==> src/rtl/if_fetch_stage.sv <==
// Instruction-fetch stage: owns the PC, drives im_addr, buffers fetched words
// in a small FIFO and presents {pc, inst, flags} downstream via valid/ready.
// A misaligned or out-of-window PC produces one flagged entry and halts
// fetching until the next redirect.
//
// state    | meaning
// ---------+-----------------------------------------------------------
// ST_FETCH | issue one fetch per cycle whenever the FIFO can take it
// ST_HALT  | flagged entry issued; pc held, no fetch until redirect
module if_fetch_stage #(
  parameter logic [63:0] RESET_PC     = 64'h0,
  parameter int          IM_ADDR_BITS = 14,
  parameter int          FIFO_DEPTH   = 2
) (
  input  logic        clk,
  input  logic        rst_n,
  output logic [63:0] im_addr,
  input  logic [31:0] im_dout,
  input  logic        redirect_valid,
  input  logic [63:0] redirect_pc,
  output logic        out_valid,
  input  logic        out_ready,
  output logic [63:0] out_pc,
  output logic [31:0] out_inst,
  output logic        out_misalign,
  output logic        out_fault
);

  localparam int PTR_W = (FIFO_DEPTH > 2) ? $clog2(FIFO_DEPTH) : 1;
  localparam int CNT_W = $clog2(FIFO_DEPTH + 1);

  typedef enum logic {
    ST_FETCH = 1'b0,
    ST_HALT  = 1'b1
  } state_t;

  state_t            state;
  logic [63:0]       pc;
  logic [PTR_W-1:0]  rd_ptr;
  logic [PTR_W-1:0]  wr_ptr;
  logic [CNT_W-1:0]  count;

  logic [63:0]       fifo_pc   [FIFO_DEPTH];
  logic [31:0]       fifo_inst [FIFO_DEPTH];
  logic              fifo_mis  [FIFO_DEPTH];
  logic              fifo_flt  [FIFO_DEPTH];

  logic              pop;
  logic              push;
  logic              full;
  logic              fetch_misalign;
  logic              fetch_fault;
  logic              fetch_flagged;
  logic [31:0]       fetch_inst;
  logic [CNT_W-1:0]  count_after_pop;
  logic [CNT_W-1:0]  count_next;
  logic [PTR_W-1:0]  rd_ptr_next;
  logic [PTR_W-1:0]  wr_ptr_next;
  logic [63:0]       head_pc_next;
  logic [31:0]       head_inst_next;
  logic              head_mis_next;
  logic              head_flt_next;

  // The fetch address is the PC register itself, no input feeds it.
  assign im_addr = pc;

  // Handshake, push enable and flag classification of the word being fetched.
  always_comb begin
    pop            = out_valid && out_ready;
    full           = (count == CNT_W'(FIFO_DEPTH));
    push           = (state == ST_FETCH) && !redirect_valid && (!full || pop);
    fetch_misalign = (pc[1:0] != 2'b00);
    fetch_fault    = !fetch_misalign && (pc[63:IM_ADDR_BITS] != '0);
    fetch_flagged  = fetch_misalign || fetch_fault;
    fetch_inst     = fetch_flagged ? 32'h0 : im_dout;
  end

  // Next occupancy, pointers, and the entry that will sit at the head after the edge.
  always_comb begin
    count_after_pop = pop ? (count - CNT_W'(1)) : count;
    count_next      = push ? (count_after_pop + CNT_W'(1)) : count_after_pop;
    rd_ptr_next     = pop ? (rd_ptr + PTR_W'(1)) : rd_ptr;
    wr_ptr_next     = push ? (wr_ptr + PTR_W'(1)) : wr_ptr;
    if (redirect_valid) begin
      count_next  = '0;
      rd_ptr_next = wr_ptr;
      wr_ptr_next = wr_ptr;
    end
    // When the FIFO drains to nothing but a push arrives, the new word
    // bypasses the storage array straight into the output registers.
    if (count_after_pop == '0) begin
      head_pc_next   = pc;
      head_inst_next = fetch_inst;
      head_mis_next  = fetch_misalign;
      head_flt_next  = fetch_fault;
    end else begin
      head_pc_next   = fifo_pc[rd_ptr_next];
      head_inst_next = fifo_inst[rd_ptr_next];
      head_mis_next  = fifo_mis[rd_ptr_next];
      head_flt_next  = fifo_flt[rd_ptr_next];
    end
  end

  // FIFO storage; contents only matter while counted, so no reset is needed.
  always_ff @(posedge clk) begin
    if (push) begin
      fifo_pc[wr_ptr]   <= pc;
      fifo_inst[wr_ptr] <= fetch_inst;
      fifo_mis[wr_ptr]  <= fetch_misalign;
      fifo_flt[wr_ptr]  <= fetch_fault;
    end
  end

  // FIFO bookkeeping and the registered head view presented downstream.
  always_ff @(posedge clk or negedge rst_n) begin
    if (!rst_n) begin
      rd_ptr       <= '0;
      wr_ptr       <= '0;
      count        <= '0;
      out_valid    <= 1'b0;
      out_pc       <= 64'h0;
      out_inst     <= 32'h0;
      out_misalign <= 1'b0;
      out_fault    <= 1'b0;
    end else begin
      rd_ptr    <= rd_ptr_next;
      wr_ptr    <= wr_ptr_next;
      count     <= count_next;
      out_valid <= (count_next != '0);
      // Fields hold their last values whenever nothing is left to show.
      if (count_next != '0) begin
        out_pc       <= head_pc_next;
        out_inst     <= head_inst_next;
        out_misalign <= head_mis_next;
        out_fault    <= head_flt_next;
      end
    end
  end

  // PC / fetch state machine; redirect wins over everything else.
  always_ff @(posedge clk or negedge rst_n) begin
    if (!rst_n) begin
      pc    <= RESET_PC;
      state <= ST_FETCH;
    end else if (redirect_valid) begin
      pc    <= redirect_pc;
      state <= ST_FETCH;
    end else if (push) begin
      if (fetch_flagged) begin
        state <= ST_HALT;
      end else begin
        pc <= pc + 64'd4;
      end
    end
  end

endmodule

==> config.mk <==
export PLATFORM = ihp-sg13g2
export DESIGN_NAME = if_fetch_stage
export DESIGN_NICKNAME = d
export VERILOG_FILES = /design/src/rtl/if_fetch_stage.sv
export SDC_FILE = /design/constraint.sdc
export NUM_CORES = 1
export LEC_CHECK = 0
export ABC_AREA = 1
export BUFFER_PORTS_ARGS = -buffer_cell sg13g2_buf_2
export CORE_UTILIZATION = 61
export DETAILED_ROUTE_END_ITERATION = 8
export PLACE_DENSITY_LB_ADDON = 0.2
export SLEW_MARGIN = 20
export SYNTH_ARGS = -nofsm -noshare
export SYNTH_HDL_FRONTEND = slang
export SYNTH_SLANG_ARGS = --single-unit
==> constraint.sdc <==
create_clock -name clk -period 2.26 [get_ports clk]
set_clock_uncertainty 0.15 [all_clocks]
set_input_delay 0.226 -clock clk [delete_from_list [all_inputs] [get_ports clk]]
set_output_delay 0.226 -clock clk [all_outputs]
set_load 0.05 [all_outputs]
==> flow_summary.toml, run 1 <==
[status]
status = "complete, no violations"

[pwr]
finalPower_mw = 27.0
switching_share = 0.308
internal_power_mw = 18.7
pwr-share-clk = 0.192
power.density_nw_per_um2 = 701
p_seq_frac = 0.492
switchingPower_mw = 8.32
combinationalPowerShare = 0.316
power.leakage_nw = 934
irDropWorstVdd_mv = 9.17

[routing]
wl_per_cell_um = 26.0
drtPass1Iterations = 5
wirelength_mm = 66.6
detail_route.vias_per_cell = 5.79
dr_wl_metal3_mm = 28.2
ant_nets = 0
metal4_length_mm = 2.62
first_iter_violations = 942
wl_metal2_mm = 35.8
drcViolationCount = 0
vias = 14800

[timing]
fin_tns_setup_ns = 0
fin_crit_sh = 0.928
worst_pin_slew_ns = 0.327
setup_violations = 0
max_freq_mhz = 477
slew_headroom = 0.870
rsz0062_at_grt = "false"
fin_crit_ns = 2.10
fanout_violations = 0
maxSlewViolCount = 0
hold_viol = 0

[floorplanning]
io_pins = 263
fp.dieH_um = 258
initial_utilization = 0.622
die_area_um2 = 66600
num_rows = 58
coreArea_um2 = 48800
chipWidth_um = 258
tap_cells = 0

[placed_design]
place.port_buffers = 262
dpl.hpwl_mm = 49.8
gp_congestion = 0.553

[clocking]
cts_setup_buffers = 0
cts_tree = "built"
cts.sinks = 364
clock_path_buffers = 3
clk_pin_slew_worst_paths_ns = 0.03
clock_latency_ns = 0.32
cts_buffers = 55
ctsHtreeMaxLevel = 3
clockRootBuffer = "buf_8"

[critical_path]
cp_data_required_time_ns = 2.30
max_stage_delay_ns = 0.36
crit_chain = "dlygate4sd3_1, buf_2, nor2_1, nand2_1, inv_1, nand2_1, inv_1, buf_1, buf_1, nor2_1, a21oi_1"
crit_fanout = 8
cpMaxStageDelayCell = "dlygate4sd3_1"
worst_setup_path_start_kind = "primary input"
cp.arrival_ns = 2.14
endpoint_kind = "flop"
worstSetupPathType = "in -> reg"

[logic_synthesis]
yosysUniqueCellTypes = 28
yosys.area.top_type_share = 0.587
ys.flop_type = "dfrbpq_1"
synth_top_cells_by_area = "dfrbpq_1, o21ai_1, nand2_1"
synth_warnings = 1
synth_top_area_cell = "dfrbpq_1"
syn_area_per_cell_um2 = 16.3
synthCells = 1866
ys_ff_latch = 364
yosysSeqAreaShare = 0.587
syn_area_um2 = 30400

[cells_and_area]
final_common_cell = "dfrbpq_1"
post-route-util = 0.791
final_layout_size_suffix_gt1_frac = 0.146
area_growth_pct = 27.1
final_cell_mix = "dfrbpq_1, o21ai_1, nand2_1"
antennaDiodeCount = 0
nets = 2660

[flow_run]
maxCapViolations = 0

[global_routing]
grt_max_degree = 9
antenna_found_initial = 0
grt_pass1_vias = 15000
grt_pass1_wl_mm = 103
groute.usage.overall = 0.129
gr-total-overflow = 0

[worst_hold_path]
hp-class = "in -> reg"
==> stage by stage <==
step                area, µm²  cells  worst slack (ns)  hold slack [ns]
CTS                     38600   2561             0.174         0.000993
finish                  38600   2561             0.164           0.0268
floorplan               31800   2061             0.647            0.112
global route            38600   2561           0.00514          0.00381
detailed placement      34900   2421             0.205            0.131
global placement        34900   2421             0.287            0.123
==> logic make-up after synthesis <==
logic type | synth area share
other cells | 0.000239
flops | 0.587
buf+inv | 0.0832
xor+xnor | 0.00287
simple gates | 0.128
compound gates | 0.170
mux | 0.0287
==> sequential cells by signal, summed over array words and instances (netlist names) <==
| name | flops |
|---|---|
| wr_ptr | 1 |
| out_pc | 64 |
| fifo_mis | 2 |
| count | 2 |
| fifo_inst | 64 |
| out_misalign | 1 |
| fifo_pc | 128 |
| fifo_flt | 2 |
| out_fault | 1 |
| out_valid | 1 |
| out_inst | 32 |
| state | 1 |
| im_addr | 64 |
| rd_ptr | 1 |
==> what timing repair did <==
item                       in CTS  in global routing
hold buffers                   82                  0
setup endpoints to repair       0                  1
resized for setup               0                  1
hold endpoints to repair       86                  0
==> power by group through the flow <==
stage | combinational [mW] | clock, mW | sequential [mW]
floorplan | 4.30 | 0 | 14.6
global placement | 8.03 | 0 | 13.3
detailed placement | 8.29 | 0 | 13.4
CTS | 8.45 | 5.21 | 13.3
global route | 9.35 | 5.44 | 13.5
finish | 8.53 | 5.20 | 13.3
==> cell type report <==
class / instances / area (µm²)
clock inverters: 1 / 10.9
repair buffers: 568 / 5540
clock buffers: 57 / 2390
flip-flops and latches: 364 / 17800
tie cells: 196 / 1420
fillers: 1937 / 10200
inverters: 253 / 1390
multi-input cells: 1122 / 10000
==> final timing paths <==
kind | startpoint | end | slack [ns] | depth (start not counted)
setup / recovery | redirect_valid | fifo_inst[1][14] | 0.16 | 11
hold / removal | im_dout[23] | fifo_inst[1][23] | 0.03 | 4
setup reg to reg | im_addr[32] | out_inst[27] | 0.21 | 12
hold reg to reg | fifo_pc[1][57] | fifo_pc[1][57] | 0.14 | 2
max in group asynchronous | rst_n | out_pc[53] | 0.84 | 5
min in group asynchronous | rst_n | out_pc[21] | 0.38 | 2
==> per-layer routing <==
metal | track usage | share of wire | vias up
Metal5 | 0 | 0.000060 | -
Metal3 | 0.197 | 0.42 | 428
Metal4 | 0.00434 | 0.039 | 4
Metal1 | - | - | 7538
Metal2 | 0.329 | 0.54 | 6865
==> cell usage after synthesis (5+ instances only) <==
cell type  instances
nand3_1           23
inv_1            248
nor4_1             8
buf_8              5
nor2b_1           36
a22oi_1           32
mux2_1            47
buf_1             76
dfrbpq_1         364
nand2_1          305
a21oi_1          181
xnor2_1            6
buf_2             34
nor2_1           117
buf_4             11
o21ai_1          343
==> critical path: cells and delay by family <==
kind / cells / cell delay [ns]
AO/OA/AOI/OAI: 1 / 0.07
buffers and inverters: 6 / 1.25
AND/OR/NAND/NOR: 4 / 0.58
(Power assumes the default switching activity.)
==> inputs of run 2 (changes only) <==
--- a/config.mk
+++ b/config.mk
@@ -7,7 +7,7 @@
 export LEC_CHECK = 0
 export ABC_AREA = 1
 export BUFFER_PORTS_ARGS = -buffer_cell sg13g2_buf_2
-export CORE_UTILIZATION = 61
+export CORE_UTILIZATION = 57
 export DETAILED_ROUTE_END_ITERATION = 8
 export PLACE_DENSITY_LB_ADDON = 0.2
 export SLEW_MARGIN = 20
==> constraint.sdc (replaced) <==
create_clock -name clk -period 2.4 [get_ports clk]
set_clock_uncertainty 0.15 [all_clocks]
set_input_delay 0.24 -clock clk [delete_from_list [all_inputs] [get_ports clk]]
set_output_delay 0.24 -clock clk [all_outputs]
set_load 0.05 [all_outputs]
==> flow_summary.toml, run 2 (synthesis gave the netlist of run 1 again) <==
[cells_and_area]
top_register = "fifo_pc"
antennaDiodeCount = 0
final_cell_mix = "dfrbpq_1, o21ai_1, nand2_1"
final_layout_size_suffix_gt1_frac = 0.141
final_common_cell = "dfrbpq_1"
fill_cells = 2364
nets = 2649
largest_register_ffs = 128
area_growth_pct = 26.1

[placed_design]
gp_congestion = 0.571
place.port_buffers = 262
dpl.hpwl_mm = 50.3
place_ws_ns = 0.340

[critical_path]
crit_fanout = 8
worst_setup_path_start_kind = "primary input"
cp.arrival_ns = 2.09
max_stage_delay_ns = 0.37
crit_chain = "dlygate4sd3_1, buf_2, nor2_1, nand2_1, inv_1, nand2_1, inv_1, buf_1, buf_1, nor2_1, a21oi_1"
cp.buffers_inverters = 6
path_delay_family = "buffers and inverters"
cp_data_required_time_ns = 2.45
cpMaxStageDelayCell = "dlygate4sd3_1"
endpoint_kind = "flop"
worstSetupPathType = "in -> reg"

[routing]
wirelength_mm = 66.3
vias = 14800
wl_metal2_mm = 36.1
detail_route.vias_per_cell = 5.79
dr_wl_metal3_mm = 27.8
drcViolationCount = 0
drtPass1Iterations = 5
ant_nets = 0
metal4_length_mm = 2.39
first_iter_violations = 878
wl_per_cell_um = 26.0

[timing]
hold_viol = 0
slew_headroom = 0.855
maxSlewViolCount = 0
worst_slack_ns = 0.358
fin_crit_ns = 2.04
fin_crit_sh = 0.851
fanout_violations = 0
worst_pin_slew_ns = 0.364
fin_tns_setup_ns = 0
max_freq_mhz = 490
rsz0062_at_grt = "false"
setup_violations = 0

[global_routing]
grt_pass1_vias = 14800
gr-total-overflow = 0
groute.usage.overall = 0.121
grt_max_degree = 9
antenna_found_initial = 0
grt_pass1_wl_mm = 102

[clocking]
clockRootBuffer = "buf_8"
cts.sinks = 364
cts_tree = "built"
cts_buffers = 55
clk_pin_slew_worst_paths_ns = 0.03
cts_setup_buffers = 0
ctsHtreeMaxLevel = 3
clock_latency_ns = 0.33
cts.repair.resized = 0
clock_path_buffers = 3

[floorplanning]
io_pins = 263
coreArea_um2 = 52300
die_area_um2 = 70700
num_rows = 60
chipWidth_um = 266
fp.dieH_um = 266
tap_cells = 0
initial_utilization = 0.581

[pwr]
power.leakage_nw = 1130
irDropWorstVdd_mv = 15.8
power.density_nw_per_um2 = 661

[flow_run]
maxCapViolations = 0

[status]
status = "complete, no violations"

[worst_hold_path]
hp-class = "in -> reg"
run 2: cell types whose count changed in the layout (fill, tap and decap cells not counted), sizes merged:
cell,change
buf,+4
dlygate4sd3,-15
run 2: worst paths after layout:
kind | startpoint | end | slack [ns] | depth (start not counted)
max in group asynchronous | rst_n | out_pc[31] | 1.00 | 5
setup / recovery | redirect_valid | fifo_inst[1][13] | 0.36 | 11
hold / removal | redirect_pc[12] | im_addr[12] | 0.02 | 5
setup reg to reg | out_valid | out_inst[24] | 0.41 | 14
hold reg to reg | state | state | 0.13 | 2
min in group asynchronous | rst_n | out_pc[24] | 0.40 | 2
run 2: through the flow:
stage               hold slack (ns)  cells  cell area (µm²)  power, mW   util
global placement              0.122   2425            34800       20.0  0.666
finish                       0.0167   2550            38300       25.3  0.733
floorplan                     0.112   2061            31800       17.8      -
CTS                         0.00246   2547            38300       25.3  0.732
global route               0.000135   2550            38300       26.5  0.733
detailed placement            0.128   2425            34800       20.3  0.666
run 2: timing repair:
| item | CTS | global route |
|---|---|---|
| hold buffers | 64 | 3 |
| setup endpoints to repair | 0 | 0 |
| hold endpoints to repair | 65 | 5 |
run 2: worst reg2reg max path, stage by stage (launching register included):
cell	delay, ns
dfrbpq_1	0.19
nand2_2	0.10
xnor2_1	0.24
nor2b_1	0.10
inv_1	0.06
nand2b_1	0.06
nand2_1	0.04
inv_1	0.04
nor2_1	0.13
buf_8	0.14
buf_2	0.10
buf_1	0.15
buf_1	0.19
a21oi_1	0.06
a22oi_1	0.09
run 2: power breakdown:
group | switching, mW | total (mW) | internal, mW
Combinational | 5.25 | 7.90 | 2.65
Sequential | 0.818 | 12.5 | 11.7
Clock | 1.73 | 4.90 | 3.17
run 2: area by class of cell:
type                       instances  area (µm²)  area share
clock buffer                      57        2390      0.0624
clock inverter                     1        10.9    0.000284
inverter                         253        1390      0.0363
multi-input combinational       1122       10000       0.261
sequential                       364       17800       0.465
tie                              196        1420      0.0371
timing repair buffer             557        5250       0.137
run 2: per-layer routing:
metal	GRT usage	vias up	part of all wire
Metal5	0	-	0.00044
Metal4	0.00134	2	0.036
Metal3	0.182	411	0.42
Metal2	0.315	6806	0.54
Metal1	-	7542	-
==> inputs of run 3 (changes only) <==
--- a/config.mk
+++ b/config.mk
@@ -7,7 +7,7 @@
 export LEC_CHECK = 0
 export ABC_AREA = 1
 export BUFFER_PORTS_ARGS = -buffer_cell sg13g2_buf_2
-export CORE_UTILIZATION = 57
+export CORE_UTILIZATION = 61
 export DETAILED_ROUTE_END_ITERATION = 8
 export PLACE_DENSITY_LB_ADDON = 0.2
 export SLEW_MARGIN = 20
==> constraint.sdc (replaced) <==
create_clock -name clk -period 2.51 [get_ports clk]
set_clock_uncertainty 0.15 [all_clocks]
set_input_delay 0.251 -clock clk [delete_from_list [all_inputs] [get_ports clk]]
set_output_delay 0.251 -clock clk [all_outputs]
set_load 0.05 [all_outputs]
==> flow_summary.toml, run 3 (synthesis gave the netlist of run 1 again) <==
[status]
status = "complete, no violations"

[routing]
drtPass1Iterations = 4
ant_nets = 0
dr.max_layer_used = "Metal5"
drcViolationCount = 0
wl_metal2_mm = 34.6
first_iter_violations = 1002
wirelength_mm = 65.3
wl_per_cell_um = 25.7
metal4_length_mm = 2.72
dr_wl_metal3_mm = 27.9
vias = 14700
detail_route.vias_per_cell = 5.78

[critical_path]
crit_chain = "dlygate4sd3_1, buf_2, nor2_1, nand2_1, inv_1, nand2_1, inv_1, buf_1, buf_2, buf_1, nor2_1, a21oi_1"
cpMaxStageDelayCell = "dlygate4sd3_1"
path_delay_family = "buffers and inverters"
max_stage_delay_ns = 0.36
cp.buffers_inverters = 7
cp_data_required_time_ns = 2.54
crit_fanout = 8
worstSetupPathType = "in -> reg"
endpoint_kind = "flop"
worst_setup_path_start_kind = "primary input"
cp.arrival_ns = 2.24

[cells_and_area]
post-route-util = 0.781
final_common_cell = "dfrbpq_1"
final_layout_size_suffix_gt1_frac = 0.141
final_cell_mix = "dfrbpq_1, o21ai_1, nand2_1"
fin_cells = 2535
area_growth_pct = 25.5
antennaDiodeCount = 0
largest_register_ffs = 128
nets = 2634
top_register = "fifo_pc"

[floorplanning]
fp.dieH_um = 258
tap_cells = 0
coreArea_um2 = 48800
initial_utilization = 0.622
die_area_um2 = 66600
num_rows = 58
io_pins = 263
chipWidth_um = 258

[clocking]
cts.hold.buffers_added = 56
cts.repair.resized = 0
cts_setup_buffers = 0
clock_path_buffers = 3
cts_buffers = 55
ctsHtreeMaxLevel = 3
clock_latency_ns = 0.32
cts_tree = "built"
cts.sinks = 364
clk_pin_slew_worst_paths_ns = 0.03
clockRootBuffer = "buf_8"

[global_routing]
grt_max_degree = 9
grt_pass1_wl_mm = 101
grt_pass1_vias = 14800
antenna_found_initial = 0
gr-total-overflow = 0
groute.usage.overall = 0.126

[timing]
fin_crit_sh = 0.877
slew_headroom = 0.874
rsz0062_at_grt = "false"
fanout_violations = 0
timing.hold.ws_ns = 0.0292
fin_tns_setup_ns = 0
maxSlewViolCount = 0
hold_viol = 0
max_freq_mhz = 454
worst_pin_slew_ns = 0.317
setup_violations = 0
fin_crit_ns = 2.20

[worst_hold_path]
hp-class = "in -> reg"

[placed_design]
gp_congestion = 0.557
dp.cells = 2421
dpl.hpwl_mm = 49.8
place.port_buffers = 262

[pwr]
finalPower_mw = 24.2
power.leakage_nw = 948
irDropWorstVdd_mv = 41.1
power.density_nw_per_um2 = 635

[flow_run]
maxCapViolations = 0
## run 3: path summary, 6_finish.rpt
path	slack [ns]	from	to	depth (start not counted)
max	0.31	redirect_valid	fifo_inst[1][12]	12
min reg2reg	0.14	fifo_pc[1][26]	fifo_pc[1][26]	2
max in group asynchronous	1.37	rst_n	im_addr[34]	4
max reg2reg	0.41	im_addr[32]	im_addr[54]	10
min	0.03	im_dout[23]	out_inst[23]	4
min in group asynchronous	0.05	rst_n	out_pc[19]	1
## run 3: cell type report
cell class	instances	area, µm²
Fill cell	1998	10700
Inverter	253	1390
Clock inverter	1	10.9
Multi-Input combinational cell	1122	10000
Sequential cell	364	17800
Tie cell	196	1420
Clock buffer	57	2390
Timing Repair Buffer	542	5070
## run 3: power by group
| part | switching (mW) | total, mW | internal [mW] |
|---|---|---|---|
| Combinational | 5.01 | 7.55 | 2.54 |
| Clock | 1.64 | 4.67 | 3.03 |
| Sequential | 0.773 | 12.0 | 11.2 |
| Total | 7.42 | 24.2 | 16.8 |
## run 3: through the flow
| step | worst slack (ns) | instance area, µm² |
|---|---|---|
| floorplan | 0.897 | 31800 |
| global placement | 0.421 | 34800 |
| detailed placement | 0.354 | 34800 |
| CTS | 0.340 | 38100 |
| global route | 0.158 | 38100 |
| finish | 0.309 | 38100 |
## run 3: worst reg2reg max path, stage by stage, from the launching register on
cell and delay (ns):
dfrbpq_1 0.23, nor2_1 0.16, nand3_1 0.10, nor2_1 0.08, nand3_1 0.14, nor2_1 0.18
nand4_1 0.23, nand2_1 0.19, buf_1 0.25, buf_1 0.21, o21ai_1 0.09
## run 3: layer usage
metal,GRT usage,up-vias
Metal3,0.194,413
Metal2,0.318,6713
Metal5,0,-
Metal1,-,7529
Metal4,0.00479,4
